==> src/rtl/mux_scan_sel.sv <==
// Registered N-channel selector with a manual / one-pass scan / round-robin sequencer
// and a valid/ready output handshake toward a single consumer.
module mux_scan_sel #(
    parameter int W  = 1,
    parameter int CH = 16,
    localparam int SW = $clog2(CH)
) (
    input  logic            clk,
    input  logic            rst_n,
    input  logic [CH*W-1:0] in_data,
    input  logic [1:0]      mode,
    input  logic [SW-1:0]   sel,
    input  logic [CH-1:0]   mask,
    input  logic            start,
    input  logic            abort,
    output logic [W-1:0]    out_data,
    output logic [SW-1:0]   out_ch,
    output logic            out_valid,
    input  logic            out_ready,
    output logic            busy,
    output logic            done
);

    typedef enum logic [1:0] {
        IDLE    = 2'd0,
        PRESENT = 2'd1,
        DONE    = 2'd2
    } state_t;

    localparam logic [1:0] MODE_SCAN = 2'b01;
    localparam logic [1:0] MODE_CONT = 2'b10;

    state_t          state_reg;
    logic [1:0]      mode_reg;
    logic [CH-1:0]   mask_reg;
    logic [W-1:0]    out_data_reg;
    logic [SW-1:0]   out_ch_reg;
    logic            out_valid_reg;
    logic            busy_reg;
    logic            done_reg;

    logic [W-1:0]    chan [CH];
    logic [1:0]      mode_eff;
    logic [CH-1:0]   mask_eff;
    logic            is_scan;
    logic            is_cont;
    logic            first_found;
    logic [SW-1:0]   first_idx;
    logic            after_found;
    logic [SW-1:0]   after_idx;
    logic [SW-1:0]   load_idx_next;
    logic [W-1:0]    load_data_next;
    logic            handshake;

    generate
        for (genvar gi = 0; gi < CH; gi++) begin : g_chan
            assign chan[gi] = in_data[gi*W +: W];
        end
    endgenerate

    // In IDLE the search runs on the live inputs so the first channel loads on the start edge.
    assign mode_eff  = (state_reg == IDLE) ? mode : mode_reg;
    assign mask_eff  = (state_reg == IDLE) ? mask : mask_reg;
    assign is_scan   = (mode_eff == MODE_SCAN);
    assign is_cont   = (mode_eff == MODE_CONT);
    assign handshake = out_valid_reg & out_ready;

    always_comb begin
        first_found = 1'b0;
        first_idx   = '0;
        after_found = 1'b0;
        after_idx   = '0;
        for (int k = CH - 1; k >= 0; k--) begin
            if (mask_eff[k]) begin
                first_found = 1'b1;
                first_idx   = SW'(k);
            end
            if (mask_eff[k] && (k > int'(out_ch_reg))) begin
                after_found = 1'b1;
                after_idx   = SW'(k);
            end
        end
    end

    always_comb begin
        load_idx_next = sel;
        if (is_scan || is_cont) begin
            if (state_reg == IDLE || !after_found) begin
                load_idx_next = first_idx;
            end else begin
                load_idx_next = after_idx;
            end
        end
        // An out-of-range manual select still produces a valid capture of zero.
        load_data_next = (int'(load_idx_next) < CH) ? chan[load_idx_next] : '0;
    end

    always_ff @(posedge clk) begin
        if (!rst_n) begin
            state_reg     <= IDLE;
            mode_reg      <= '0;
            mask_reg      <= '0;
            out_data_reg  <= '0;
            out_ch_reg    <= '0;
            out_valid_reg <= 1'b0;
            busy_reg      <= 1'b0;
            done_reg      <= 1'b0;
        end else begin
            case (state_reg)
                IDLE: begin
                    done_reg <= 1'b0;
                    if (start) begin
                        mode_reg <= mode;
                        mask_reg <= mask;
                        if ((is_scan || is_cont) && !first_found) begin
                            state_reg <= DONE;
                            done_reg  <= 1'b1;
                        end else begin
                            state_reg     <= PRESENT;
                            out_data_reg  <= load_data_next;
                            out_ch_reg    <= load_idx_next;
                            out_valid_reg <= 1'b1;
                            busy_reg      <= 1'b1;
                        end
                    end
                end
                PRESENT: begin
                    if (abort) begin
                        state_reg     <= IDLE;
                        out_valid_reg <= 1'b0;
                        busy_reg      <= 1'b0;
                    end else if (handshake) begin
                        if (is_cont || (is_scan && after_found)) begin
                            out_data_reg <= load_data_next;
                            out_ch_reg   <= load_idx_next;
                        end else begin
                            state_reg     <= DONE;
                            out_valid_reg <= 1'b0;
                            busy_reg      <= 1'b0;
                            done_reg      <= 1'b1;
                        end
                    end
                end
                DONE: begin
                    state_reg <= IDLE;
                    done_reg  <= 1'b0;
                end
                default: begin
                    state_reg     <= IDLE;
                    out_valid_reg <= 1'b0;
                    busy_reg      <= 1'b0;
                    done_reg      <= 1'b0;
                end
            endcase
        end
    end

    assign out_data  = out_data_reg;
    assign out_ch    = out_ch_reg;
    assign out_valid = out_valid_reg;
    assign busy      = busy_reg;
    assign done      = done_reg;

endmodule
==> config.mk <==
export PLATFORM = ihp-sg13g2
export DESIGN_NAME = mux_scan_sel
export DESIGN_NICKNAME = d
export VERILOG_FILES = /design/src/rtl/mux_scan_sel.sv
export SDC_FILE = /design/constraint.sdc
export NUM_CORES = 1
export LEC_CHECK = 0
export BUFFER_PORTS_ARGS = -buffer_cell sg13g2_buf_4
export CORE_ASPECT_RATIO = 0.8
export CORE_MARGIN = 17
export CORE_UTILIZATION = 55
export CTS_CLUSTER_SIZE = 6
export DETAILED_ROUTE_END_ITERATION = 10
export MAX_ROUTING_LAYER = Metal4
export PLACE_DENSITY = 0.89
export SYNTH_ARGS = -nofsm -noshare
export SYNTH_HDL_FRONTEND = slang
export SYNTH_SLANG_ARGS = --single-unit
export TNS_END_PERCENT = 5
==> constraint.sdc <==
create_clock -name clk -period 4.6 [get_ports clk]
set_input_delay 0.23 -clock clk [delete_from_list [all_inputs] [get_ports clk]]
set_output_delay 0.23 -clock clk [all_outputs]
set_load 0.02 [all_outputs]
==> flow_summary.toml <==
[worst_setup_path]
required_ns = 4.69
max_stage_delay_ns = 0.56
crit_chain = "nor2_2, buf_1, buf_1, mux2_1, o21ai_1, and4_2, a21oi_2, nor2b_1, a221oi_1, mux4_1, mux4_1, a21o_1"
end_kind = "flip-flop"
crit_path_max_fanout = 8
critPathKind = "flip-flop to flip-flop"
crit_buf_inv = 2
cp_top_family = "compound AO/OA/AOI/OAI gates"
worstPathArrival_ns = 3.20
critPathLaunchType = "flip-flop"
cp_slowest_cell = "a221oi_1"

[sta]
timing.hold.ws_ns = 0.2119
clock.fmax_mhz = 321.0
hold_viol = 0
rsz0062_at_grt = "false"
fin_setup_tns_ns = 0
worstMarginPinSlew_ns = 0.6859
finalCriticalPeriod_ns = 3.115
maxSlewViolCount = 0
finalCritPeriodShare = 0.6772
drv_fanout = 0
slew_headroom = 0.7265
finalSetupViolations = 0
fin_skew_ns = 0.001601

[synthesis]
syn_avg_cell_area_um2 = 13.13
yosysSeqAreaShare = 0.2895
yosys_warnings = 1
synth_area_um2 = 4569
synth.distinct_cells = 32
synth-seq-cells = 27
syn_inst = 348

[global_routing]
grt_max_degree = 9
gr-total-overflow = 0
antenna_found_initial = 0
grt_util_all_layers = 0.1284
grt_first_pass_wirelength_mm = 17.09
grt_pass1_vias = 2800

[floorplanning]
ioPinCount = 51
die-area_um2 = 15700
die_x_um = 135.9
start_util = 0.5683
die_y_um = 115.5
tapCellCount = 0
core_region_area_um2 = 8040
rows = 21

[final_layout]
post-route-cell-area_um2 = 5514
area_growth_pct = 20.69
fin_nets = 478
drive_gt1_frac = 0.1382
antenna_cells = 0
fin_util = 0.6859
largest_reg_flops = 16

[route]
vias = 2765
drc = 0
drtPass1Iterations = 4
post_drt_wl_per_cell_um = 24.44
drtIter0Drc = 274
drt.antenna.violating_nets = 0
wirelength_mm = 10.61
vias_per_cell = 6.371

[placement]
port_buffers = 50
hpwl_mm = 8.804
gp_congestion = 0.6249
placed_area_um2 = 5436

[pwr]
p_clk_frac = 0.143
power_switching_uw = 165.3
power_density_nw_per_um2 = 115.6
power_frac_comb = 0.314
power.leakage_uw = 0.1862
switching_share = 0.2592
internal_power_uw = 472.2
pwr-share-seq = 0.543
power_uw = 637.7
ir_worst_vdd_v = 0.001081

[clocking]
clkTransAtPathRegs_ns = 0.05
cts.repair.resized = 0
clock_latency_ns = 0.19
clock_path_buffers = 2
cts_made_buffers = 5
postCtsSetupBuffers = 0
cts_tree = "done"
cts.sinks = 27
holdBufCountCts = 0
htree_levels = 2
cts_root_buf = "buf_4"

[status]
status = "finished, final reports clean"

[job]
cap_viol_max_count = 0

[min_path]
hp-class = "primary input to flip-flop"
synth_stat cells:
library cell,n,area (µm²)
a21o_1,16,203.2
a21oi_1,39,353.8
a21oi_2,2,29.03
a221oi_1,8,116.1
a22oi_1,4,43.39
and2_1,6,54.43
and3_1,1,12.70
and4_1,1,14.52
and4_2,1,16.33
buf_1,10,72.58
buf_2,3,27.22
buf_4,3,43.55
buf_8,3,70.76
dfrbpq_1,27,1323
inv_1,20,108.9
mux2_1,21,381.0
mux4_1,5,190.5
nand2_1,57,413.7
nand2b_1,13,117.9
nand3_1,10,90.72
nand3b_1,1,12.70
nand4_1,4,43.55
nor2_1,31,225.0
nor2_2,1,10.89
nor2b_1,8,72.58
nor3_1,17,154.2
nor4_1,8,87.09
nor4_2,1,21.77
o21ai_1,18,163.3
or2_1,4,36.29
or3_1,4,50.80
tiehi,1,7.258
through the flow:
stage	setup WS, ns	instances
6_report	1.485	434
5_1_grt	1.298	434
4_1_cts	1.511	434
3_5_place_dp	1.527	428
3_3_place_gp	1.711	428
2_1_floorplan	2.504	374
final timing paths:
check                end  slack, ns  cells after the start          from
min reg2reg  mode_reg[1]       0.33                      2   mode_reg[1]
max             out_data       1.48                     12  state_reg[0]
min          mode_reg[1]       0.21                      3       mode[1]
max reg2reg     out_data       1.48                     12  state_reg[0]
cell families (layout without fill, tap and decap cells):
logic type             count (synthesis)  in the layout  share of synthesized area
DFF                                   27             27                     0.2895
buffers and inverters                 39             99                    0.07069
muxes                                 26             26                     0.1251
and+or+nand+nor                      168            168                     0.3141
other                                  1             27                   0.001589
AOI/OAI and AO/OA                     87             87                     0.1989
layer usage:
layer	share of wire	track usage	vias to the layer above	wire length (µm)
Metal3	0.44	0.1501	152	4698
Metal4	0.075	0.003434	0	796
Metal2	0.48	0.2264	1223	5111
Metal1	-	-	1390	-
Metal5	0	-	-	0
layout make-up:
cell class	count	area, µm²
inverter	20	108.9
multi-input combinational	281	2916
clock inverter	1	5.443
fill	429	2526
clock buffer	5	72.58
timing repair buffer	73	892.7
tie	27	196.0
sequential	27	1323
layout by cell type (no fill, tap or decap):
| cell type | instances |
|---|---|
| nand2_1 | 57 |
| buf_4 | 55 |
| a21oi_1 | 39 |
| nor2_1 | 31 |
| dfrbpq_1 | 27 |
| tiehi | 27 |
| buf_1 | 23 |
| inv_1 | 21 |
| mux2_1 | 21 |
| o21ai_1 | 18 |
| nor3_1 | 17 |
| a21o_1 | 16 |
| nand2b_1 | 13 |
| nand3_1 | 10 |
| nor4_1 | 8 |
| nor2b_1 | 8 |
| a221oi_1 | 8 |
| and2_1 | 6 |
| mux4_1 | 5 |
| or2_1 | 4 |
| nand4_1 | 4 |
| a22oi_1 | 4 |
| or3_1 | 4 |
| a21oi_2 | 2 |
| nor4_2 | 1 |
| nor2_2 | 1 |
| nand3b_1 | 1 |
| and4_1 | 1 |
| and4_2 | 1 |
| and3_1 | 1 |
power by group through the flow:
| stage | Combinational (µW) | Clock (µW) | Sequential (µW) |
|---|---|---|---|
| after floorplan | 138 | 0 | 350 |
| after global placement | 190 | 0 | 350 |
| after detailed placement | 195 | 0 | 351 |
| after CTS | 196 | 96.5 | 346 |
| after global routing | 218 | 104 | 347 |
| final | 200 | 91.0 | 346 |
worst min-delay path: stages:
cell     delay, ns
buf_4         0.06
nand2_1       0.03
a21oi_1       0.05
Note: power is estimated with default switching activity, not from simulation.
